[src/rtl/unidade_controle_if.sv]
// Control bundle between the instruction decoder/datapath and unidade_controle.
// master = the control unit, slave = the decoder/datapath side driving strobes and flags.
interface unidade_controle_if;
  logic sNOP, sSTA, sLDA, sADD, sSUB, sAND, sOR, sNOT;
  logic sJ, sJN, sJZ, sIN, sOUT, sSHR, sSHL, sHLT;
  logic sDIR, sIND, sIM, sSOP;
  logic flag_n, flag_z;
  logic ent_valido, sai_pronto;

  logic [1:0] sel_end;
  logic       carga_rem, mem_le, mem_esc, carga_rdm, carga_ri, inc_pc;
  logic       carga_pc, sel_pc, carga_ac, sel_ac;
  logic [2:0] op_ula;
  logic       sel_b, ent_ack, sai_valido, parado, erro_es;

  modport master (
    input  sNOP, sSTA, sLDA, sADD, sSUB, sAND, sOR, sNOT,
           sJ, sJN, sJZ, sIN, sOUT, sSHR, sSHL, sHLT,
           sDIR, sIND, sIM, sSOP, flag_n, flag_z, ent_valido, sai_pronto,
    output sel_end, carga_rem, mem_le, mem_esc, carga_rdm, carga_ri, inc_pc,
           carga_pc, sel_pc, carga_ac, sel_ac, op_ula, sel_b,
           ent_ack, sai_valido, parado, erro_es
  );

  modport slave (
    output sNOP, sSTA, sLDA, sADD, sSUB, sAND, sOR, sNOT,
           sJ, sJN, sJZ, sIN, sOUT, sSHR, sSHL, sHLT,
           sDIR, sIND, sIM, sSOP, flag_n, flag_z, ent_valido, sai_pronto,
    input  sel_end, carga_rem, mem_le, mem_esc, carga_rdm, carga_ri, inc_pc,
           carga_pc, sel_pc, carga_ac, sel_ac, op_ula, sel_b,
           ent_ack, sai_valido, parado, erro_es
  );
endinterface

[src/rtl/unidade_controle.sv]
// Multi-cycle control FSM of the 16-bit accumulator processor: fetch, operand
// fetch through REM/RDM, execute, jumps, I/O handshakes with optional timeout, halt.
module unidade_controle #(
  parameter int ESPERA_MAX = 0
) (
  input  logic                   clk,
  input  logic                   rst_n,
  unidade_controle_if.master     bus,
  output logic [4:0]             estado_dbg
);

  typedef enum logic [4:0] {
    INICIO, B0, B1, B2, DEC, E0, E1, E2, E3, E4, E5,
    EXEC, ESC, SALTO, ENTRADA, SAIDA, PARADO
  } estado_t;

  localparam int CW = (ESPERA_MAX > 1) ? $clog2(ESPERA_MAX + 1) : 1;
  localparam logic [CW-1:0] CNT_FIM = CW'((ESPERA_MAX == 0) ? 0 : ESPERA_MAX - 1);

  estado_t       estado_q, estado_d;
  logic [CW-1:0] cnt_q, cnt_d;
  logic          erro_q, erro_d;
  // Instruction context captured in DEC so the operand chain need not re-read the decoder.
  logic          ind_q, ind_d, imm_q, imm_d, sta_q, sta_d, jmp_q, jmp_d;
  logic [2:0]    op_q, op_d;

  logic eh_carga, eh_unaria, eh_salto, salto_tomado, modo_mem, espera_fim;

  assign eh_carga     = bus.sLDA | bus.sADD | bus.sSUB | bus.sAND | bus.sOR;
  assign eh_unaria    = bus.sNOT | bus.sSHR | bus.sSHL;
  assign eh_salto     = bus.sJ | bus.sJN | bus.sJZ;
  assign salto_tomado = bus.sJ | (bus.sJN & bus.flag_n) | (bus.sJZ & bus.flag_z);
  assign modo_mem     = (bus.sDIR | bus.sIND) & ~bus.sSOP;
  assign espera_fim   = (ESPERA_MAX != 0) && (cnt_q == CNT_FIM);
  assign estado_dbg   = estado_q;

  always_ff @(posedge clk or negedge rst_n) begin
    if (!rst_n) begin
      estado_q <= INICIO;
      cnt_q    <= '0;
      erro_q   <= 1'b0;
      ind_q    <= 1'b0;
      imm_q    <= 1'b0;
      sta_q    <= 1'b0;
      jmp_q    <= 1'b0;
      op_q     <= 3'd0;
    end else begin
      estado_q <= estado_d;
      cnt_q    <= cnt_d;
      erro_q   <= erro_d;
      ind_q    <= ind_d;
      imm_q    <= imm_d;
      sta_q    <= sta_d;
      jmp_q    <= jmp_d;
      op_q     <= op_d;
    end
  end

  // I/O handshakes: a transfer completes in the cycle where our strobe (ent_ack /
  // sai_valido) and the partner's flag (ent_valido / sai_pronto) are both high.
  always_comb begin
    estado_d = estado_q;
    cnt_d    = '0;
    erro_d   = erro_q;
    ind_d    = ind_q;
    imm_d    = imm_q;
    sta_d    = sta_q;
    jmp_d    = jmp_q;
    op_d     = op_q;

    bus.sel_end    = 2'd0;
    bus.carga_rem  = 1'b0;
    bus.mem_le     = 1'b0;
    bus.mem_esc    = 1'b0;
    bus.carga_rdm  = 1'b0;
    bus.carga_ri   = 1'b0;
    bus.inc_pc     = 1'b0;
    bus.carga_pc   = 1'b0;
    bus.sel_pc     = 1'b0;
    bus.carga_ac   = 1'b0;
    bus.sel_ac     = 1'b0;
    bus.op_ula     = 3'd0;
    bus.sel_b      = 1'b0;
    bus.ent_ack    = 1'b0;
    bus.sai_valido = 1'b0;
    bus.parado     = 1'b0;
    bus.erro_es    = erro_q;

    unique case (estado_q)
      INICIO: estado_d = B0;
      B0: begin
        bus.carga_rem = 1'b1;
        estado_d      = B1;
      end
      B1: begin
        bus.mem_le = 1'b1;
        bus.inc_pc = 1'b1;
        estado_d   = B2;
      end
      B2: begin
        bus.carga_ri = 1'b1;
        estado_d     = DEC;
      end
      DEC: begin
        ind_d = bus.sIND;
        imm_d = bus.sIM;
        sta_d = bus.sSTA;
        jmp_d = 1'b0;
        if      (bus.sADD) op_d = 3'd1;
        else if (bus.sSUB) op_d = 3'd2;
        else if (bus.sAND) op_d = 3'd3;
        else if (bus.sOR)  op_d = 3'd4;
        else if (bus.sNOT) op_d = 3'd5;
        else if (bus.sSHR) op_d = 3'd6;
        else if (bus.sSHL) op_d = 3'd7;
        else               op_d = 3'd0;

        if (bus.sNOP) begin
          estado_d = B0;
        end else if (eh_carga) begin
          if (bus.sIM)        estado_d = EXEC;
          else if (modo_mem)  estado_d = E0;
          else                estado_d = B0;
        end else if (bus.sSTA) begin
          estado_d = modo_mem ? E0 : B0;
        end else if (eh_unaria) begin
          imm_d    = 1'b0;
          estado_d = EXEC;
        end else if (eh_salto) begin
          if (!salto_tomado)              estado_d = B0;
          else if (bus.sIND) begin
            jmp_d    = 1'b1;
            estado_d = E0;
          end else if (bus.sDIR | bus.sIM) estado_d = SALTO;
          else                            estado_d = B0;
        end else if (bus.sIN) begin
          estado_d = ENTRADA;
        end else if (bus.sOUT) begin
          estado_d = SAIDA;
        end else if (bus.sHLT) begin
          estado_d = PARADO;
        end else begin
          estado_d = B0;
        end
      end
      E0: begin
        bus.sel_end   = 2'd1;
        bus.carga_rem = 1'b1;
        estado_d      = (sta_q && !ind_q) ? ESC : E1;
      end
      E1: begin
        bus.mem_le = 1'b1;
        estado_d   = E2;
      end
      E2: begin
        bus.carga_rdm = 1'b1;
        if (jmp_q)      estado_d = SALTO;
        else if (ind_q) estado_d = E3;
        else            estado_d = EXEC;
      end
      E3: begin
        bus.sel_end   = 2'd2;
        bus.carga_rem = 1'b1;
        estado_d      = sta_q ? ESC : E4;
      end
      E4: begin
        bus.mem_le = 1'b1;
        estado_d   = E5;
      end
      E5: begin
        bus.carga_rdm = 1'b1;
        estado_d      = EXEC;
      end
      EXEC: begin
        bus.carga_ac = 1'b1;
        bus.op_ula   = op_q;
        bus.sel_b    = imm_q;
        estado_d     = B0;
      end
      ESC: begin
        bus.mem_esc = 1'b1;
        estado_d    = B0;
      end
      SALTO: begin
        bus.carga_pc = 1'b1;
        bus.sel_pc   = ind_q;
        estado_d     = B0;
      end
      ENTRADA: begin
        cnt_d = cnt_q + CW'(1);
        // A handshake in the last allowed cycle beats the timeout.
        if (bus.ent_valido) begin
          bus.carga_ac = 1'b1;
          bus.sel_ac   = 1'b1;
          bus.ent_ack  = 1'b1;
          estado_d     = B0;
        end else if (espera_fim) begin
          erro_d   = 1'b1;
          estado_d = B0;
        end
      end
      SAIDA: begin
        cnt_d          = cnt_q + CW'(1);
        bus.sai_valido = 1'b1;
        if (bus.sai_pronto) begin
          estado_d = B0;
        end else if (espera_fim) begin
          erro_d   = 1'b1;
          estado_d = B0;
        end
      end
      PARADO: bus.parado = 1'b1;
      default: estado_d = INICIO;
    endcase
  end

endmodule

[src/flat_wrapper.sv]
// flat-port wrapper written by rule: the top's interface ports become plain ports
module unidade_controle_flat 
#(
  parameter int ESPERA_MAX = 0
)
  (clk, rst_n, estado_dbg, bus_sNOP, bus_sSTA, bus_sLDA, bus_sADD, bus_sSUB, bus_sAND, bus_sOR, bus_sNOT, bus_sJ, bus_sJN, bus_sJZ, bus_sIN, bus_sOUT, bus_sSHR, bus_sSHL, bus_sHLT, bus_sDIR, bus_sIND, bus_sIM, bus_sSOP, bus_flag_n, bus_flag_z, bus_ent_valido, bus_sai_pronto, bus_sel_end, bus_carga_rem, bus_mem_le, bus_mem_esc, bus_carga_rdm, bus_carga_ri, bus_inc_pc, bus_carga_pc, bus_sel_pc, bus_carga_ac, bus_sel_ac, bus_op_ula, bus_sel_b, bus_ent_ack, bus_sai_valido, bus_parado, bus_erro_es);
  unidade_controle_if bus_i ();
  input  logic clk;
  input  logic rst_n;
  output logic [4:0] estado_dbg;
  input wire logic [$bits(bus_i.sNOP)-1:0] bus_sNOP;
  input wire logic [$bits(bus_i.sSTA)-1:0] bus_sSTA;
  input wire logic [$bits(bus_i.sLDA)-1:0] bus_sLDA;
  input wire logic [$bits(bus_i.sADD)-1:0] bus_sADD;
  input wire logic [$bits(bus_i.sSUB)-1:0] bus_sSUB;
  input wire logic [$bits(bus_i.sAND)-1:0] bus_sAND;
  input wire logic [$bits(bus_i.sOR)-1:0] bus_sOR;
  input wire logic [$bits(bus_i.sNOT)-1:0] bus_sNOT;
  input wire logic [$bits(bus_i.sJ)-1:0] bus_sJ;
  input wire logic [$bits(bus_i.sJN)-1:0] bus_sJN;
  input wire logic [$bits(bus_i.sJZ)-1:0] bus_sJZ;
  input wire logic [$bits(bus_i.sIN)-1:0] bus_sIN;
  input wire logic [$bits(bus_i.sOUT)-1:0] bus_sOUT;
  input wire logic [$bits(bus_i.sSHR)-1:0] bus_sSHR;
  input wire logic [$bits(bus_i.sSHL)-1:0] bus_sSHL;
  input wire logic [$bits(bus_i.sHLT)-1:0] bus_sHLT;
  input wire logic [$bits(bus_i.sDIR)-1:0] bus_sDIR;
  input wire logic [$bits(bus_i.sIND)-1:0] bus_sIND;
  input wire logic [$bits(bus_i.sIM)-1:0] bus_sIM;
  input wire logic [$bits(bus_i.sSOP)-1:0] bus_sSOP;
  input wire logic [$bits(bus_i.flag_n)-1:0] bus_flag_n;
  input wire logic [$bits(bus_i.flag_z)-1:0] bus_flag_z;
  input wire logic [$bits(bus_i.ent_valido)-1:0] bus_ent_valido;
  input wire logic [$bits(bus_i.sai_pronto)-1:0] bus_sai_pronto;
  output wire logic [$bits(bus_i.sel_end)-1:0] bus_sel_end;
  output wire logic [$bits(bus_i.carga_rem)-1:0] bus_carga_rem;
  output wire logic [$bits(bus_i.mem_le)-1:0] bus_mem_le;
  output wire logic [$bits(bus_i.mem_esc)-1:0] bus_mem_esc;
  output wire logic [$bits(bus_i.carga_rdm)-1:0] bus_carga_rdm;
  output wire logic [$bits(bus_i.carga_ri)-1:0] bus_carga_ri;
  output wire logic [$bits(bus_i.inc_pc)-1:0] bus_inc_pc;
  output wire logic [$bits(bus_i.carga_pc)-1:0] bus_carga_pc;
  output wire logic [$bits(bus_i.sel_pc)-1:0] bus_sel_pc;
  output wire logic [$bits(bus_i.carga_ac)-1:0] bus_carga_ac;
  output wire logic [$bits(bus_i.sel_ac)-1:0] bus_sel_ac;
  output wire logic [$bits(bus_i.op_ula)-1:0] bus_op_ula;
  output wire logic [$bits(bus_i.sel_b)-1:0] bus_sel_b;
  output wire logic [$bits(bus_i.ent_ack)-1:0] bus_ent_ack;
  output wire logic [$bits(bus_i.sai_valido)-1:0] bus_sai_valido;
  output wire logic [$bits(bus_i.parado)-1:0] bus_parado;
  output wire logic [$bits(bus_i.erro_es)-1:0] bus_erro_es;
  assign bus_i.sNOP = bus_sNOP;
  assign bus_i.sSTA = bus_sSTA;
  assign bus_i.sLDA = bus_sLDA;
  assign bus_i.sADD = bus_sADD;
  assign bus_i.sSUB = bus_sSUB;
  assign bus_i.sAND = bus_sAND;
  assign bus_i.sOR = bus_sOR;
  assign bus_i.sNOT = bus_sNOT;
  assign bus_i.sJ = bus_sJ;
  assign bus_i.sJN = bus_sJN;
  assign bus_i.sJZ = bus_sJZ;
  assign bus_i.sIN = bus_sIN;
  assign bus_i.sOUT = bus_sOUT;
  assign bus_i.sSHR = bus_sSHR;
  assign bus_i.sSHL = bus_sSHL;
  assign bus_i.sHLT = bus_sHLT;
  assign bus_i.sDIR = bus_sDIR;
  assign bus_i.sIND = bus_sIND;
  assign bus_i.sIM = bus_sIM;
  assign bus_i.sSOP = bus_sSOP;
  assign bus_i.flag_n = bus_flag_n;
  assign bus_i.flag_z = bus_flag_z;
  assign bus_i.ent_valido = bus_ent_valido;
  assign bus_i.sai_pronto = bus_sai_pronto;
  assign bus_sel_end = bus_i.sel_end;
  assign bus_carga_rem = bus_i.carga_rem;
  assign bus_mem_le = bus_i.mem_le;
  assign bus_mem_esc = bus_i.mem_esc;
  assign bus_carga_rdm = bus_i.carga_rdm;
  assign bus_carga_ri = bus_i.carga_ri;
  assign bus_inc_pc = bus_i.inc_pc;
  assign bus_carga_pc = bus_i.carga_pc;
  assign bus_sel_pc = bus_i.sel_pc;
  assign bus_carga_ac = bus_i.carga_ac;
  assign bus_sel_ac = bus_i.sel_ac;
  assign bus_op_ula = bus_i.op_ula;
  assign bus_sel_b = bus_i.sel_b;
  assign bus_ent_ack = bus_i.ent_ack;
  assign bus_sai_valido = bus_i.sai_valido;
  assign bus_parado = bus_i.parado;
  assign bus_erro_es = bus_i.erro_es;
  unidade_controle #(.ESPERA_MAX(ESPERA_MAX)) u_core (.clk(clk), .rst_n(rst_n), .bus(bus_i), .estado_dbg(estado_dbg));
endmodule
[config.mk]
export PLATFORM = ihp-sg13g2
export DESIGN_NAME = unidade_controle_flat
export DESIGN_NICKNAME = d
export VERILOG_FILES = /design/src/rtl/unidade_controle_if.sv /design/src/rtl/unidade_controle.sv /design/src/flat_wrapper.sv
export SDC_FILE = /design/constraint.sdc
export NUM_CORES = 1
export LEC_CHECK = 0
export CELL_PAD_IN_SITES_DETAIL_PLACEMENT = 1
export CELL_PAD_IN_SITES_GLOBAL_PLACEMENT = 1
export CORE_MARGIN = 20
export CORE_UTILIZATION = 45
export CTS_CLUSTER_DIAMETER = 40
export CTS_CLUSTER_SIZE = 7
export DETAILED_ROUTE_END_ITERATION = 8
export DONT_BUFFER_PORTS = 1
export GPL_ROUTABILITY_DRIVEN = 0
export GPL_TIMING_DRIVEN = 1
export PLACE_DENSITY_LB_ADDON = 0.05
export SLEW_MARGIN = 20
export SYNTH_ARGS = -nofsm -noshare
export SYNTH_HDL_FRONTEND = slang
export SYNTH_SLANG_ARGS = --single-unit
[constraint.sdc]
create_clock -name clk -period 1 [get_ports clk]
set_input_delay 0.05 -clock clk [delete_from_list [all_inputs] [get_ports clk]]
set_output_delay 0.05 -clock clk [all_outputs]
set_load 0.02 [all_outputs]
==> results of run 1 <==
flip-flops by register name, summed over array words and instances, names as in the netlist:
| register | flops |
|---|---|
| u_core.op_q | 3 |
| u_core.ind_q | 1 |
| u_core.imm_q | 1 |
| u_core.estado_dbg | 5 |
| u_core.jmp_q | 1 |
| u_core.sta_q | 1 |
power by group through the flow:
stage          Clock [uW]  Sequential, uW  Combinational (uW)
5_1_grt               180            1070                2150
4_1_cts               161            1050                1580
2_1_floorplan           0            1050                 760
3_5_place_dp            0            1030                1210
3_3_place_gp            0            1020                1160
6_report              171            1060                2010
through the flow:
step                power [uW]  hold slack (ns)  util (%)  setup WS (ns)  cells
detailed placement        2240            0.154      54.9        -0.0923    185
floorplan                 1810            0.147         -         0.0139    154
global route              3400          0.00327      73.3         -0.234    220
CTS                       2790          0.00733      66.2        -0.0320    205
global placement          2180            0.154      54.9        -0.0821    185
finish                    3250          0.00331      73.3         -0.195    220
layer usage:
| metal | GRT usage, % | part of all wire, % | vias up |
|---|---|---|---|
| Metal5 | 0 | 0 | - |
| Metal4 | 0 | 6.2 | 0 |
| Metal2 | 22.9 | 53 | 757 |
| Metal3 | 13.1 | 41 | 84 |
| Metal1 | - | - | 682 |
Yosys cell counts:
master    instances
nand2b_1          2
mux2_1            2
nor4_1            8
dfrbpq_1         12
inv_1            12
buf_4             3
a22oi_1           3
nor3_2            1
nor4_2            1
or4_1             3
a21oi_1          13
nand3b_1          1
nand3_1           7
a221oi_1          2
tielo             1
or2_1             4
nor2_1           16
buf_1             2
or3_1             2
nand2_1          14
and2_1            6
nand4_1           2
nor3_1           15
a21o_1            4
o21ai_1          11
nor2b_1           2
buf_2             4
xnor2_1           1
logic make-up after synthesis:
kind of cell              synth area share, %
and+or+nand+nor                          40.5
muxes                                    1.90
DFF                                      30.8
other                                   0.380
AOI/OAI and AO/OA                        17.3
xor gates and xnor gates                0.761
buffers and inverters                    8.37
layout make-up:
type / count / area (um^2) / area share [%]
sequential: 12 / 597 / 20.8
timing repair buffer: 72 / 842 / 29.3
clock buffer: 3 / 27.2 / 0.948
inverter: 12 / 88.9 / 3.10
multi-input combinational: 120 / 1310 / 45.6
tie: 1 / 7.26 / 0.253
critical path, delay by kind of cell, from the launching register on:
family | cells | cell delay, ns
buffers and inverters | 1 | 0.14
DFF | 1 | 0.23
and+or+nand+nor | 5 | 0.71
worst min-delay path by stage:
| stage | end | slack, ns |
|---|---|---|
| final | u_core.op_q[0] | 0.003 |
| after global routing | u_core.op_q[1] | 0.003 |
| after detailed placement | u_core.estado_dbg[3] | 0.15 |
| after CTS | u_core.op_q[1] | 0.007 |
| after floorplan | u_core.estado_dbg[0] | 0.15 |
| after global placement | u_core.estado_dbg[0] | 0.15 |
repair_timing:
action                                  4_1_cts  5_1_grt
gates resized for setup                      51       28
pin swaps                                    21       19
endpoints found under the setup margin       26       29
setup buffers                                14       14
hold buffers                                  3        0
endpoints found under the hold margin        15        0
==> flow_summary_export.csv, run 1 <==
group,metric,value,unit
final_layout,num-nets-final,248,
yosys,seq_area_frac_synth,30.8,%
yosys,syn_nets,180,
status,run_status,"finished, violations left",
status,violations,"setup timing",
routing,drtPass1Iterations,4,
worst_setup_path,startpoint_type,"flip-flop",
yosys,ys_warn_count,1,
final_layout,area_delta_synth_final,50.5,%
yosys,synth_top_area_share,30.8,%
sta,worst_clock_skew,0.00761,ns
worst_setup_path,crit_end,"u_core.estado_dbg[4]",
power_and_ir_drop,p_sw_share,39.9,%
yosys,netlist_instances,154,
floorplan,fp.dieH,105,um
yosys,synth_seq_cells,12,
floorplan,fp.coreArea,0.00392,mm^2
worst_setup_path,arrival,1.26,ns
min_path,min-delay-start,"bus_sADD",
clock_network,path_clk_slew,0.08,ns
yosys,ys_top_cells_by_area,"dfrbpq_1 (31%), nor3_1 (7.1%), a21oi_1 (6.2%), nor2_1 (6.1%), nand2_1 (5.3%)",
power_and_ir_drop,ir_drop,0.00493,V
final_layout,fill_cells,265,
worst_setup_path,crit_path_cell_trace,"nor2_2 -> nand3_1 -> buf_1 -> nor4_2 -> nand4_1 -> nand2_1",
floorplan,start_util,48.7,%
routing,wl_metal3,3.34,mm
power_and_ir_drop,power_frac_comb,62.0,%
final_layout,mostFrequentLayoutCells,"buf_1 (38), buf_2 (18), buf_8 (13), o21ai_1 (11)",
yosys,synth_cell_type_count,28,
sta,setup_viol,28,
routing,drtAntennaViolNets,0,
clock_network,cts.sinks,12,
floorplan,taps,0,
routing,drt_iter0_drc,125,
global_routing,grt_max_degree,13,
routing,wl_per_cell,37.0,um
yosys,syn_area,0.00191,mm^2
sta,drv_fanout,0,
floorplan,ios,51,
worst_setup_path,reg2reg_from,"u_core.estado_dbg[4]",
global_routing,grt_usage,8.67,%
worst_setup_path,crit_type,"reg2reg",
sta,slew_headroom,89.9,%
clock_network,insertion_delay,0.18,ns
global_routing,grt_antenna_before_repair,0,
floorplan,rows,16,
min_path,hold_class,"in2reg",
power_and_ir_drop,power.density,1130,mW/mm^2
worst_setup_path,worst-path-max-fanout,4,
power_and_ir_drop,p_int,1950,uW
worst_setup_path,end_kind,"flip-flop",
worst_setup_path,r2r_end,"u_core.estado_dbg[4]",
sta,hold_viol,0,
routing,drt_wl_total,8.14,mm
clock_network,cts_buffer_depth,2,
worst_setup_path,ff2ff_path_depth,6,
final_layout,n_antenna_cell,0,
final_layout,final_cell_area,0.00287,mm^2
sta,fin_ws,-0.195,ns
global_routing,grt_pass1_vias,1422,
clock_network,htree_levels,1,
routing,vias_per_cell,6.92,
power_and_ir_drop,p_sw,1290,uW
sta,timing.setup.tns,-2.03,ns
routing,wl_metal2,4.30,mm
min_path,holdPathStages,2,
sta,min_period,1.20,ns
clock_network,root_buffer,"buf_2",
worst_setup_path,crit_start,"u_core.estado_dbg[4]",
worst_setup_path,cp_slowest_cell,"dfrbpq_2",
routing,vias,1523,
place,place_area,0.00215,mm^2
clock_network,cts_tree,"built",
worst_setup_path,max_stage_delay,0.23,ns
place,io_buffers,0,
worst_setup_path,r2r_setup_slack,-0.20,ns
clock_network,cts_buffers,3,
final_layout,layout_commonest_cell,"buf_1",
place,dpl.hpwl,4.68,mm
worst_setup_path,critPathRequiredTime,1.06,ns
floorplan,die_w,105,um
yosys,synth_top_area_cell,"dfrbpq_1",
power_and_ir_drop,seq_power_share,32.7,%
routing,wl_metal4,504,um
global_routing,grt_pass1_wl,10.3,mm
routing,drcViolationCount,0,
global_routing,grt-ovfl-total,0,
sta,worst_pin_slew,0.254,ns
sta,rsz0062_at_grt,"true",
sta,drv_slew,0,
yosys,avgSynthCellArea,12.4,um^2
power_and_ir_drop,p_leak,0.0618,uW
run,maxCapViolCount,0,
floorplan,die_area,0.0111,mm^2
power_and_ir_drop,pwr-share-clk,5.3,%
sta,timing.fmax,837,MHz
final_layout,layout-drive-gt1-share,35.0,%
sta,post-route-period-util,120,%
Note: power is estimated with default switching activity, not from simulation.
==> run 2: changes to the inputs <==
Settings changed: TNS_END_PERCENT set to 1.
==> flow_summary_export.csv, run 2 (synthesis gave the netlist of run 1 again) <==
group,metric,value,unit
sta,rsz0062_at_grt,"true",
floorplan,die_w,105,um
sta,hold_ws,-0.00391,ns
global_routing,grt_antenna_before_repair,0,
power_and_ir_drop,pwr-share-clk,6.0,%
global_routing,grt_max_degree,13,
clock_network,cts_buffer_depth,2,
sta,drv_fanout,0,
floorplan,die_area,0.0111,mm^2
floorplan,ios,51,
routing,drtAntennaViolNets,0,
worst_setup_path,arrival,1.18,ns
power_and_ir_drop,seq_power_share,36.8,%
sta,worst_pin_slew,0.264,ns
floorplan,fp.coreArea,0.00392,mm^2
worst_setup_path,crit_type,"reg2reg",
floorplan,fp.dieH,105,um
clock_network,cts.sinks,12,
power_and_ir_drop,p_leak,0.0773,uW
routing,drcViolationCount,0,
final_layout,fill_cells,284,
power_and_ir_drop,p_int,1690,uW
run,maxCapViolCount,0,
sta,drv_slew,0,
floorplan,taps,0,
clock_network,htree_levels,1,
sta,fin_ws,-0.131,ns
global_routing,grt_pass1_wl,10.0,mm
worst_setup_path,worst-path-max-fanout,5,
floorplan,start_util,48.7,%
min_path,hold_class,"in2reg",
routing,drt_wl_total,7.00,mm
sta,hold_viol,1,
global_routing,grt-ovfl-total,0,
worst_setup_path,critPathRequiredTime,1.05,ns
worst_setup_path,r2r_setup_slack,-0.13,ns
sta,setup_viol,26,
sta,post-route-period-util,113,%
final_layout,layout-drive-gt1-share,29.9,%
power_and_ir_drop,p_sw_share,40.7,%
clock_network,cts_buffers,3,
global_routing,grt_pass1_vias,1429,
routing,drtPass1Iterations,4,
sta,min_period,1.13,ns
routing,wl_per_cell,34.3,um
final_layout,multi_input_area,0.00128,mm^2
power_and_ir_drop,power.total,2860,uW
status,violations,"hold timing, setup timing",
routing,vias_per_cell,6.74,
status,run_status,"finished, violations left",
clock_network,root_buffer,"buf_2",
sta,slew_headroom,89.5,%
clock_network,path_clk_slew,0.07,ns
power_and_ir_drop,power_frac_comb,57.2,%
power_and_ir_drop,ir_drop,0.00610,V
final_layout,area_delta_synth_final,34.4,%
global_routing,grt_usage,8.38,%
routing,vias,1375,
final_layout,n_antenna_cell,0,
clock_network,cts_tree,"built",
worst_setup_path,startpoint_type,"flip-flop",
final_layout,mostFrequentLayoutCells,"buf_1 (25), buf_2 (24), nand2_1 (13), nor2_1 (12)",
routing,drt_iter0_drc,88,
power_and_ir_drop,p_sw,1170,uW
final_layout,num-nets-final,232,
place,io_buffers,0,
final_layout,largest_reg_flops,5,
clock_network,insertion_delay,0.18,ns
power_and_ir_drop,power.density,1110,mW/mm^2
final_layout,seq_area,595,um^2
worst_setup_path,end_kind,"flip-flop",
sta,worst_clock_skew,0.00312,ns
place,dpl.hpwl,4.68,mm
sta,timing.fmax,884,MHz
floorplan,rows,16,
final_layout,layout_commonest_cell,"buf_1",
==> run 2: final timing paths <==
path / startpoint / endpoint / cells after the start
setup / recovery: u_core.estado_dbg[0] / u_core.estado_dbg[3] / 8
hold / removal: bus_sADD / u_core.op_q[1] / 2
setup reg to reg: u_core.estado_dbg[0] / u_core.estado_dbg[3] / 8
hold reg to reg: u_core.op_q[2] / u_core.op_q[2] / 1
max in group asynchronous: rst_n / u_core.estado_dbg[3] / 3
min in group asynchronous: rst_n / u_core.sta_q / 2
==> run 2: layout make-up <==
class	count	area share [%]
clock buffer	3	1.06
timing repair buffer	56	22.5
tie	1	0.283
sequential	12	23.2
inverter	12	3.18
multi-input combinational	120	49.8
==> run 2: routing by layer <==
layer	vias to the layer above	track usage, %	routed length [um]
Metal1	649	-	-
Metal5	-	0	0
Metal4	0	0	217
Metal3	45	12.5	3070
Metal2	681	22.3	3710
==> run 2: through the flow <==
step | setup WS [ns] | instances | util [%] | cell area, um^2 | TNS [ns]
floorplan | 0.0139 | 154 | - | 1920 | 0
global placement | -0.0821 | 185 | 54.9 | 2150 | -0.263
detailed placement | -0.0923 | 185 | 54.9 | 2150 | -0.638
CTS | -0.0361 | 200 | 63.5 | 2490 | -0.416
global route | -0.205 | 204 | 65.5 | 2570 | -3.66
finish | -0.131 | 204 | 65.5 | 2570 | -1.67
==> run 2: critical path: stages (launching register included) <==
cell      delay (ns)
dfrbpq_2        0.24
buf_8           0.09
nor2_1          0.05
nand3_1         0.06
buf_1           0.08
buf_1           0.08
nand2_1         0.10
nor4_2          0.19
a21oi_1         0.12
==> run 2: timing repair <==
action | CTS | global route
hold endpoints to repair | 15 | 0
pin swaps | 16 | 4
resized for setup | 42 | 9
setup buffers | 9 | 2
hold buffers | 3 | 0
endpoints found under the setup margin | 26 | 28
==> run 2: power groups by stage <==
stage | clock network (uW) | registers, uW | logic (uW)
2_1_floorplan | 0 | 1050 | 760
3_3_place_gp | 0 | 1020 | 1160
3_5_place_dp | 0 | 1030 | 1210
4_1_cts | 161 | 1040 | 1480
5_1_grt | 179 | 1060 | 1780
6_report | 171 | 1050 | 1640
